**config.mk**
```make
export PLATFORM = ihp-sg13g2
export DESIGN_NAME = pipeline_hazard_ctrl
export DESIGN_NICKNAME = d
export VERILOG_FILES = /design/src/rtl/pipeline_hazard_ctrl.sv
export SDC_FILE = /design/constraint.sdc
export NUM_CORES = 1
export LEC_CHECK = 0
export BUFFER_PORTS_ARGS = -buffer_cell sg13g2_buf_2
export CAP_MARGIN = 20
export CORE_UTILIZATION = 25
export DETAILED_ROUTE_END_ITERATION = 8
export SLEW_MARGIN = 0
export SYNTH_ARGS = -nofsm -noshare
export SYNTH_HDL_FRONTEND = slang
export SYNTH_SLANG_ARGS = --single-unit
```
**constraint.sdc**
```tcl
create_clock -name clk -period 2.1 [get_ports clk]
set_clock_uncertainty 0.05 [all_clocks]
set_input_delay 0.21 -clock clk [delete_from_list [all_inputs] [get_ports clk]]
set_output_delay 0.21 -clock clk [all_outputs]
set_load 0.01 [all_outputs]
```
**src/rtl/pipeline_hazard_ctrl.sv**
```systemverilog
`default_nettype none
// +--------------------------------------------------------------------------+
// | pipeline_hazard_ctrl: ID-stage hazard detection, stall/flush, fwd select |
// | rev 1.0                                                                  |
// +--------------------------------------------------------------------------+
module pipeline_hazard_ctrl #(
   parameter int FWD_EN = 1,
   parameter int REG_AW = 5,
   parameter int CNT_W  = 32
) (
   input  logic              clk,
   input  logic              rst,
   input  logic              id_valid,
   input  logic [REG_AW-1:0] id_ra1,
   input  logic [REG_AW-1:0] id_ra2,
   input  logic              id_use_rs1,
   input  logic              id_use_rs2,
   input  logic              id_we,
   input  logic [REG_AW-1:0] id_wa,
   input  logic              id_load,
   input  logic              redirect,
   output logic              stall_if,
   output logic              stall_id,
   output logic              flush_id,
   output logic              bubble_ex,
   output logic              issue,
   output logic [1:0]        fwd_a,
   output logic [1:0]        fwd_b,
   output logic [CNT_W-1:0]  stall_cnt,
   output logic [CNT_W-1:0]  flush_cnt
);

   typedef struct packed {
      logic              v;
      logic              we;
      logic [REG_AW-1:0] wa;
      logic              load;
   } sb_t;

   localparam logic [CNT_W-1:0] c_cnt_one = {{(CNT_W-1){1'b0}}, 1'b1};

   sb_t              r_ex, r_mem, r_wb;
   logic [1:0]       r_fwd_a, r_fwd_b;
   logic [CNT_W-1:0] r_stall_cnt, r_flush_cnt;

   logic w_a_ex, w_a_mem, w_a_wb, w_b_ex, w_b_mem, w_b_wb;
   logic w_hazard, w_stall, w_issue, w_flush;
   logic [1:0] w_sel_a, w_sel_b;

   // x0 is hardwired zero, so a write to it never creates a dependency
   function automatic logic f_match(input sb_t s, input logic [REG_AW-1:0] ra,
                                    input logic use_rs);
      return s.v & s.we & (s.wa != '0) & (s.wa == ra) & use_rs;
   endfunction

   function automatic logic [1:0] f_sel(input logic m_ex, input logic m_mem,
                                        input logic m_wb);
      if (m_ex)       return 2'b01;
      else if (m_mem) return 2'b10;
      else if (m_wb)  return 2'b11;
      else            return 2'b00;
   endfunction

   always_comb begin
      w_a_ex  = f_match(r_ex,  id_ra1, id_use_rs1);
      w_a_mem = f_match(r_mem, id_ra1, id_use_rs1);
      w_a_wb  = f_match(r_wb,  id_ra1, id_use_rs1);
      w_b_ex  = f_match(r_ex,  id_ra2, id_use_rs2);
      w_b_mem = f_match(r_mem, id_ra2, id_use_rs2);
      w_b_wb  = f_match(r_wb,  id_ra2, id_use_rs2);

      w_hazard = 1'b0;
      w_sel_a  = 2'b00;
      w_sel_b  = 2'b00;
      if (FWD_EN != 0) begin
         w_hazard = id_valid & (w_a_ex | w_b_ex) & r_ex.load;
         w_sel_a  = f_sel(w_a_ex, w_a_mem, w_a_wb);
         w_sel_b  = f_sel(w_b_ex, w_b_mem, w_b_wb);
      end else begin
         w_hazard = id_valid & (w_a_ex | w_a_mem | w_a_wb | w_b_ex | w_b_mem | w_b_wb);
      end

      // a taken redirect discards the ID instruction, so it must not also stall
      w_stall = w_hazard & ~redirect;
      w_issue = id_valid & ~w_hazard & ~redirect & ~rst;
      w_flush = redirect & ~rst;
   end

   always_ff @(posedge clk) begin
      if (rst) begin
         r_ex        <= '0;
         r_mem       <= '0;
         r_wb        <= '0;
         r_fwd_a     <= 2'b00;
         r_fwd_b     <= 2'b00;
         r_stall_cnt <= '0;
         r_flush_cnt <= '0;
      end else begin
         r_wb  <= r_mem;
         r_mem <= r_ex;
         if (w_issue) begin
            r_ex    <= '{v: 1'b1, we: id_we, wa: id_wa, load: id_load};
            r_fwd_a <= w_sel_a;
            r_fwd_b <= w_sel_b;
         end else begin
            r_ex    <= '0;
            r_fwd_a <= 2'b00;
            r_fwd_b <= 2'b00;
         end
         if (w_stall && (r_stall_cnt != '1)) r_stall_cnt <= r_stall_cnt + c_cnt_one;
         if (w_flush && (r_flush_cnt != '1)) r_flush_cnt <= r_flush_cnt + c_cnt_one;
      end
   end

   assign stall_if  = w_stall;
   assign stall_id  = w_stall;
   assign bubble_ex = w_stall;
   assign flush_id  = w_flush;
   assign issue     = w_issue;
   assign fwd_a     = r_fwd_a;
   assign fwd_b     = r_fwd_b;
   assign stall_cnt = r_stall_cnt;
   assign flush_cnt = r_flush_cnt;

endmodule
`default_nettype wire

```
==> results of run 1 <==
-- final timing paths --
kind / from / to / slack (ns) / cells after the start
max: r_ex[3] / bubble_ex / 0.16 / 8
min reg2reg: r_mem[7] / r_wb[7] / 0.22 / 1
max reg2reg: flush_cnt[7] / flush_cnt[2] / 0.35 / 7
min: id_we / r_ex[6] / 0.03 / 2
-- per-layer routing --
| layer | up-vias | wire, microns |
|---|---|---|
| Metal5 | - | 19 |
| Metal1 | 2141 | - |
| Metal4 | 3 | 143 |
| Metal2 | 1636 | 10260 |
| Metal3 | 41 | 6869 |
-- cell families (layout without fill, tap and decap cells) --
| kind of cell | count (synthesis) | in the layout | share of synthesized area |
|---|---|---|---|
| buf+inv | 51 | 175 | 0.05304 |
| other cells | 1 | 90 | 0.0008256 |
| mux | 11 | 11 | 0.02270 |
| simple gates | 247 | 247 | 0.2706 |
| flops | 90 | 90 | 0.5016 |
| compound gates | 42 | 42 | 0.04561 |
| xor+xnor | 64 | 64 | 0.1057 |
-- report_power, final --
part / total, uW / switching [uW] / internal [uW]
registers: 2340 / 8.70 / 2330
logic: 118 / 70.2 / 48.0
clock network: 1700 / 551 / 1150
total: 4160 / 630 / 3530
-- final cells by class --
class | count | area [sq um]
fillers | 2297 | 23610
clock buffers | 17 | 749.3
tie cells | 90 | 653.2
clock inverters | 6 | 32.66
flip-flops and latches | 90 | 4409
multi-input cells | 364 | 3908
inverters | 19 | 103.4
repair buffers | 133 | 1203
-- cell usage in the layout, fill, tap and decap left out --
master         synthesis  layout
a21o_1                 5       5
a21oi_1               22      22
a22oi_1                1       1
and2_1                21      21
and3_1                 7       7
and4_1                13      13
and4_2                 5       5
buf_1                 16      29
buf_16                 0      16
buf_2                  4      97
buf_4                  7       1
buf_8                  4       1
dfrbpq_1              90      90
dlygate4sd3_1          0       6
inv_1                 19      25
mux2_1                11      11
nand2_1               21      21
nand3_1               27      27
nand3b_1               3       3
nand4_1               26      26
nor2_1                53      53
nor2b_1               30      30
nor3_1                17      17
nor4_1                16      16
nor4_2                 3       3
o21ai_1               14      14
or2_1                  1       1
or3_1                  4       4
tiehi                  1      90
xnor2_1               28      28
xor2_1                36      36
-- per-stage QoR --
step	power (uW)	setup WS, ns	utilization	cells
final	4162	0.1630	0.3189	719
after global routing	4302	0.03904	0.3189	719
after CTS	4215	0.08366	0.3169	714
after detailed placement	2474	0.2470	0.2929	688
after global placement	2473	0.2511	0.2929	688
after floorplan	2431	0.5691	-	595
-- worst max-delay path, cell delays in order (launching register included) --
cell	delay [ns]
dfrbpq_1	0.21
xor2_1	0.12
nor4_1	0.26
a22oi_1	0.11
buf_4	0.11
buf_1	0.15
buf_1	0.15
nor2_1	0.14
buf_2	0.13
-- state kept, by name (all words and copies together) (netlist names) --
register   count
r_ex           8
flush_cnt     32
r_mem          7
stall_cnt     32
fwd_b          2
r_wb           7
fwd_a          2
-- what timing repair did --
action,4_1_cts,5_1_grt
endpoints found under the hold margin,3,3
setup endpoints to repair,0,3
hold buffers,3,3
setup buffers,0,2
==> impl_results.md, run 1 <==
- Vias in the first global route: ~4000
- Vias: 3821
- Largest net degree at the start of global routing: 17
- Initial Utilization: 0.2535
- CTS Root Cell: buf_8
- Flops & latches, synth: 90
- Die Area: 49520 sq um
- Fin crit share: 0.9224
- Final Hold Vio Count: 0
- Initial antenna violation count: 0
- CP Data Arrival Time: ~1.7 ns
- Busiest metal layer after global routing: Metal2
- Placed inst area: between 10000 and 15000 sq um
- Wire per inst: around 24 microns
- Critical path class: flop to primary output
- Die Ht: 222.5 microns
- Metal4 Track Usage GR: 0
- P_leak: 1.521 uW
- Metal3 GRT Util: 0.06835
- Ant. Diodes: 0
- Worst setup SP type: flop
- Nets: 738
- H-tree levels: 4
- Maximum VDD drop: approximately 0.0063 V
- Metal2 GRT Util: 0.1279
- Final Slew Violations: 0
- Minimum clock period after layout: 1.937 ns
- Standard-cell rows: 49
- Relative slew slack: 0.8463
- CTS tree: built
- Share of the synthesized area in the top cell type: 0.5016
- CTS resizes: 0
- Crit Path Max Fanout: 8
- P&R area growth vs syn: 25.80%
- Synth cell count leaders: 90 x dfrbpq_1, 53 x nor2_1, 36 x xor2_1
- Clock transition at path regs: 0.03 ns
- Dominant synthesized flop cell: dfrbpq_1
- Most frequent cell after synthesis: dfrbpq_1
- CORE AREA: 34670 sq um
- Fin area: 11060 sq um
- # setup viols final: 0
- Vias per std cell: 5.314
- Ys Warns: 1
- Layout cell share with drive strength beyond 1: 0.1711
- Mapped cell area: 8791 sq um
- Num tapcells: 0
- First-pass GRT wire length: about 27000 microns
- Post-detail-place hpwl: 13660 microns
- Syn avg cell area: 17.37 sq um
- Clock sinks: 90
- Status: complete, but fails checks
- RSZ-0062 raised after global routing: no
- Max Freq: 0.5163 GHz
- PD cells: about 380 nW/um^2
- Skew-Pair Late Insertion Delay: ~0.30 ns
- Critical path endpoint category: primary output
- Mapped Cells: 506
- Sequential-to-total area share from yosys stat: 0.5016
- Synth top area cells: dfrbpq_1 50%, xor2_1 5.9%, xnor2_1 4.6%, nor2_1 4.4%, nand4_1 3.2%
- Total global-route track usage: 0.04752
- Slew at the pin closest to its max-slew limit: 0.3854 ns
- Hold slack: 0.03288 ns
- Port Buf Inserts: 95
- WP data required: 1.84 ns
- Violated checks: max-fanout violations
- Overflow left after global routing: 0
- Initial DRC count: 144
- Netlist cell types: 30
- MaxCap Viol Count: 0
- Fin Setup TNS: 0 ns
- Die width: 222.5 microns
- Drt pass-1 iters: 4
- Max-fanout violation count: 1
- # IOs: 96
- DRC violations left: 0
- Clock buffer depth: 2
- RD Place Congestion: approximately 0.49
- Final wirelength: 17290 microns
- CTS Buf Count: 17
- Antenna viol nets, final: 0
- Hold crit path type: input port to flop
- Area leader, netlist: dfrbpq_1
Power figures use the tool's default switching activity.
==> run 2, diff against run 1 <==
--- a/config.mk
+++ b/config.mk
@@ -5,10 +5,11 @@
 export SDC_FILE = /design/constraint.sdc
 export NUM_CORES = 1
 export LEC_CHECK = 0
-export BUFFER_PORTS_ARGS = -buffer_cell sg13g2_buf_2
 export CAP_MARGIN = 20
+export CORE_ASPECT_RATIO = 1.5
 export CORE_UTILIZATION = 25
 export DETAILED_ROUTE_END_ITERATION = 8
+export DONT_BUFFER_PORTS = 1
 export SLEW_MARGIN = 0
 export SYNTH_ARGS = -nofsm -noshare
 export SYNTH_HDL_FRONTEND = slang
==> impl_results.md, run 2 (synthesis gave the netlist of run 1 again) <==
- Worst-path cell chain: xor2_1 > nor4_1 > a22oi_1 > buf_4 > buf_1 > buf_1 > nor2_1
- Fin Setup TNS: 0 ns
- PD cells: 405.1 nW/um^2
- Wire per inst: 28.19 microns
- # IOs: 96
- Layout fillers: 2317
- RD Place Congestion: 0.4881
- CP max-delay cell: nor2_1
- DRC violations left: 0
- Violated checks: negative hold slack, max-fanout violations
- # setup viols final: 0
- Final wirelength: 17480 microns
- Hold crit path type: input port to flop
- Final Slew Violations: 0
- Initial antenna violation count: 0
- Vias: around 3600
- Die width: 188.1 microns
- Worst setup SP type: flop
- CORE AREA: 34620 sq um
- Clock transition at path regs: 0.03 ns
- Vias in the first global route: around 3500
- Skew-Pair Late Insertion Delay: roughly 0.30 ns
- First-pass GRT wire length: approximately 26000 microns
- Critical path endpoint category: primary output
- Setup slack at placement: about 0.24 ns
- CP Data Arrival Time: 1.64 ns
- Initial Utilization: 0.2539
- Crit Path Max Fanout: 6
- Ant. Diodes: 0
- Status: complete, but fails checks
- Standard-cell rows: 60
- Largest stage delay on the critical path: roughly 0.27 ns
- Maximum VDD drop: 0.005976 V
- Port Buf Inserts: 0
- Die Ht: 264.7 microns
- Nets: 639
- Fin crit share: 0.9068
- Initial DRC count: 165
- Largest net degree at the start of global routing: 58
- Overflow left after global routing: 0
- CTS Buf Count: 17
- Vias per std cell: between 5 and 6
- CTS Root Cell: buf_8
- Hold slack: -0.04902 ns
- P&R area growth vs syn: 15.93%
- CTS tree: built
- MaxCap Viol Count: 0
- Highest-count cells in the layout ignoring fill and taps: 90 x dfrbpq_1, 90 x tiehi, 53 x nor2_1, 36 x xor2_1, 30 x nor2b_1
- H-tree levels: 4
- Max Freq: 0.5252 GHz
- WP data required: roughly 1.8 ns
- Drt pass-1 iters: 4
- Relative slew slack: 0.8583
- Minimum clock period after layout: 1.904 ns
- Clock sinks: 90
- Post-detail-place hpwl: approximately 13000 microns
- RSZ-0062 raised after global routing: no
- Critical path class: flop to primary output
- Most frequent CP cell: buf_1
- Layout cell share with drive strength beyond 1: 0.04194
- Dpl cells: 581
- Max-fanout violation count: 1
- P_leak: 1.563 uW
- Total global-route track usage: 0.04841
- Final Hold Vio Count: 30
- Die Area: 49780 sq um
- Final setup margin: 0.1958 ns
- Fin cells: 620
- Slew at the pin closest to its max-slew limit: 0.3553 ns
- Antenna viol nets, final: 0
- Clock buffer depth: 2
- Num tapcells: 0
## run 2: stage by stage
stage | power (uW) | instance area, sq um | util
floorplan | 2431 | 9437 | -
global placement | 2429 | 9204 | 0.2659
detailed placement | 2429 | 9204 | 0.2659
CTS | 4177 | 10160 | 0.2933
global route | 4264 | 10190 | 0.2944
finish | 4128 | 10190 | 0.2944
## run 2: critical path, delay by kind of cell, from the launching register on
kind            cells  cell delay, ns
simple gates        2            0.53
flops               1            0.21
compound gates      1            0.12
xor+xnor            1            0.12
buf+inv             3            0.37
## run 2: layer usage
metal | routed length, microns | vias up | track usage
Metal1 | - | 1948 | -
Metal2 | 10300 | 1556 | 0.1384
Metal3 | 6573 | 75 | 0.06384
Metal4 | 592 | 6 | 0.0007248
Metal5 | 16 | - | 0
## run 2: final timing paths
check	end	depth (start not counted)	from	slack, ns
worst max register to register	flush_cnt[15]	7	flush_cnt[7]	0.26
worst max-delay path	bubble_ex	7	r_ex[3]	0.20
worst min register to register	r_mem[7]	1	r_ex[7]	0.22
worst min-delay path	flush_cnt[6]	1	rst	-0.05
## run 2: repair_timing
action                                  CTS  global route
resized for setup                         0             0
hold endpoints to repair                 36             0
hold buffers                              9             0
setup buffers                             2             0
endpoints found under the setup margin    3             0
## run 2: final cells by class
| type | count | area, sq um | area share |
|---|---|---|---|
| clock buffers | 17 | 749.3 | 0.07353 |
| clock inverters | 6 | 32.66 | 0.003205 |
| inverters | 19 | 103.4 | 0.01015 |
| multi-input cells | 364 | 3908 | 0.3835 |
| flip-flops and latches | 90 | 4409 | 0.4326 |
| tie cells | 90 | 653.2 | 0.06409 |
| repair buffers | 34 | 335.7 | 0.03294 |
## run 2: power by group
group          switching (uW)  internal [uW]
sequential               5.39           2330
clock                     550           1150
combinational            52.3           36.6
total                     608           3520
==> run 3, diff against run 2 <==
--- a/config.mk
+++ b/config.mk
@@ -10,6 +10,7 @@
 export CORE_UTILIZATION = 25
 export DETAILED_ROUTE_END_ITERATION = 8
 export DONT_BUFFER_PORTS = 1
+export SETUP_SLACK_MARGIN = 0.2
 export SLEW_MARGIN = 0
 export SYNTH_ARGS = -nofsm -noshare
 export SYNTH_HDL_FRONTEND = slang
==> impl_results.md, run 3 (synthesis gave the netlist of run 1 again) <==
- Status: complete, but fails checks
- Violated checks: negative hold slack, max-fanout violations
- Drt pass-1 iters: 4
- Fin crit share: 0.8410
- Nets: roughly 640
- Final Slew Violations: 0
- Critical path class: flop to primary output
- Crit Path Max Fanout: 8
- Metal3 GRT Util: 0.06384
- CTS Root Cell: buf_8
- Ant. Diodes: 0
- Crit path from: r_ex[3]
- Clock transition at path regs: 0.03 ns
- Worst-path cell chain: nor4_1 > a21oi_2 > and3_1 > o21ai_1 > and3_1 > buf_2
- First-pass GRT wire length: approximately 26000 microns
- CTS Buf Count: 17
- Busiest metal layer after global routing: Metal2
- Metal4 Track Usage GR: 0.0007248
- Vias in the first global route: about 3500
- H-tree levels: 4
- Relative slew slack: 0.8598
- Skew-Pair Late Insertion Delay: 0.30 ns
- P_leak: approximately 1.6 uW
- Initial antenna violation count: 0
- CTS tree: built
- Max-fanout violation count: 1
- Max Freq: 0.5662 GHz
- Largest stage delay on the critical path: 0.24 ns
- # IOs: 96
- WP data required: approximately 1.8 ns
- Final setup margin: 0.3340 ns
- PD cells: 403.1 nW/um^2
- Port Buf Inserts: 0
- Die Area: 49780 sq um
- Highest-count cells in the layout ignoring fill and taps: 90 x dfrbpq_1, 90 x tiehi, 52 x nor2_1, 36 x xor2_1, 30 x nor2b_1
- Crit path buf inv count: 1
- Die width: between 150 and 200 microns
- Slew at the pin closest to its max-slew limit: 0.3514 ns
- Critical path endpoint category: primary output
- DRC violations left: 0
- Layout cell share with drive strength beyond 1: 0.05297
- Standard-cell rows: 60
- Most frequent CP cell: and3_1
- CP Data Arrival Time: 1.51 ns
- Minimum clock period after layout: 1.766 ns
- Final Hold Vio Count: 30
- Maximum VDD drop: 0.005971 V
- Worst R2R Path Depth: 7
- Hold crit path type: input port to flop
- Worst setup SP type: flop
- CP endpoint: issue
- Clock buffer depth: 2
- Vias per std cell: 5.735
- Num tapcells: 0
- Clock sinks: 90
- MaxCap Viol Count: 0
- Fin Setup TNS: 0 ns
- Initial DRC count: 177
- # setup viols final: 0
- Multi-input logic area: 3939 sq um
- Initial Utilization: 0.2539
- RD Place Congestion: slightly below 0.5
- Number of cells on the critical path: 6
- Post-detail-place hpwl: between 10000 and 15000 microns
- Total global-route track usage: 0.04841
- R2R Path End: flush_cnt[26]
- Die Ht: 264.7 microns
- Metal2 GRT Util: 0.1384
- Overflow left after global routing: 0
- P&R area growth vs syn: 16.59%
- CP max-delay cell: nor4_1
- Reg2reg start: flush_cnt[7]
- CORE AREA: 34620 sq um
- Hold slack: -0.04909 ns
- Final Util: 0.2961
- CP top delay family: simple AND/OR/NAND/NOR gates
- Largest net degree at the start of global routing: 58
- Layout fillers: 2310
- Vias: ~3600
- Sequential cell area: approximately 4400 sq um
- Setup slack at placement: 0.2439 ns
- Power consumption: 4131 uW
- Final wirelength: 17620 microns
- Wire per inst: 28.28 microns
- Antenna viol nets, final: 0
- RSZ-0062 raised after global routing: yes
- Reg-to-reg setup timing slack: 0.36 ns
[run 3: cell count changes in the layout (fill, tap and decap cells not counted)]
cell | previous run | this run
buf_2 | 0 | 3
nor2_1 | 53 | 52
nor4_1 | 16 | 14
nor4_2 | 3 | 5
a21oi_1 | 22 | 21
nor2_2 | 0 | 1
a21oi_2 | 0 | 1
[run 3: through the flow]
stage,instances,instance area (sq um),hold WS [ns]
after floorplan,595,9437,0.2069
after detailed placement,581,9204,0.2134
after global routing,623,10250,0.01003
after CTS,615,10160,0.0009061
after global placement,581,9204,0.2109
final,623,10250,-0.04909
[run 3: how the worst min path moves through the flow]
stage,startpoint,end,cells after the start
6_report,rst,flush_cnt[6],1
5_1_grt,redirect,flush_cnt[5],2
4_1_cts,redirect,flush_cnt[5],2
3_5_place_dp,r_mem[7],r_wb[7],1
3_3_place_gp,r_mem[7],r_wb[7],1
2_1_floorplan,r_ex[7],r_mem[7],1
[run 3: timing repair]
| item | in CTS | in global routing |
|---|---|---|
| setup endpoints to repair | 3 | 16 |
| endpoints found under the hold margin | 36 | 0 |
| setup buffers | 2 | 3 |
| hold buffers | 9 | 0 |
| resized for setup | 1 | 5 |
| pin swaps | 1 | 3 |
[run 3: power by group]
part	internal [uW]	switching, uW
sequential	2330	5.46
clock	1150	551
combinational	37.1	54.1
[run 3: area by class of cell]
cell class,count,area share
clock buffer,17,0.07311
timing repair buffer,37,0.03540
sequential,90,0.4302
clock inverter,6,0.003186
multi-input combinational,364,0.3843
inverter,19,0.01009
tie,90,0.06373
[run 3: worst register-to-register path: cells and delay by family (launching register included)]
| kind | cells | stage delay, ns |
|---|---|---|
| xor+xnor | 1 | 0.13 |
| buf+inv | 1 | 0.17 |
| flops | 1 | 0.26 |
| simple gates | 5 | 1.01 |
[run 3: per-layer routing]
| metal | up-vias | routed length [microns] |
|---|---|---|
| Metal5 | - | 4 |
| Metal4 | 2 | 227 |
| Metal3 | 48 | 6621 |
| Metal2 | 1571 | 10770 |
| Metal1 | 1952 | - |
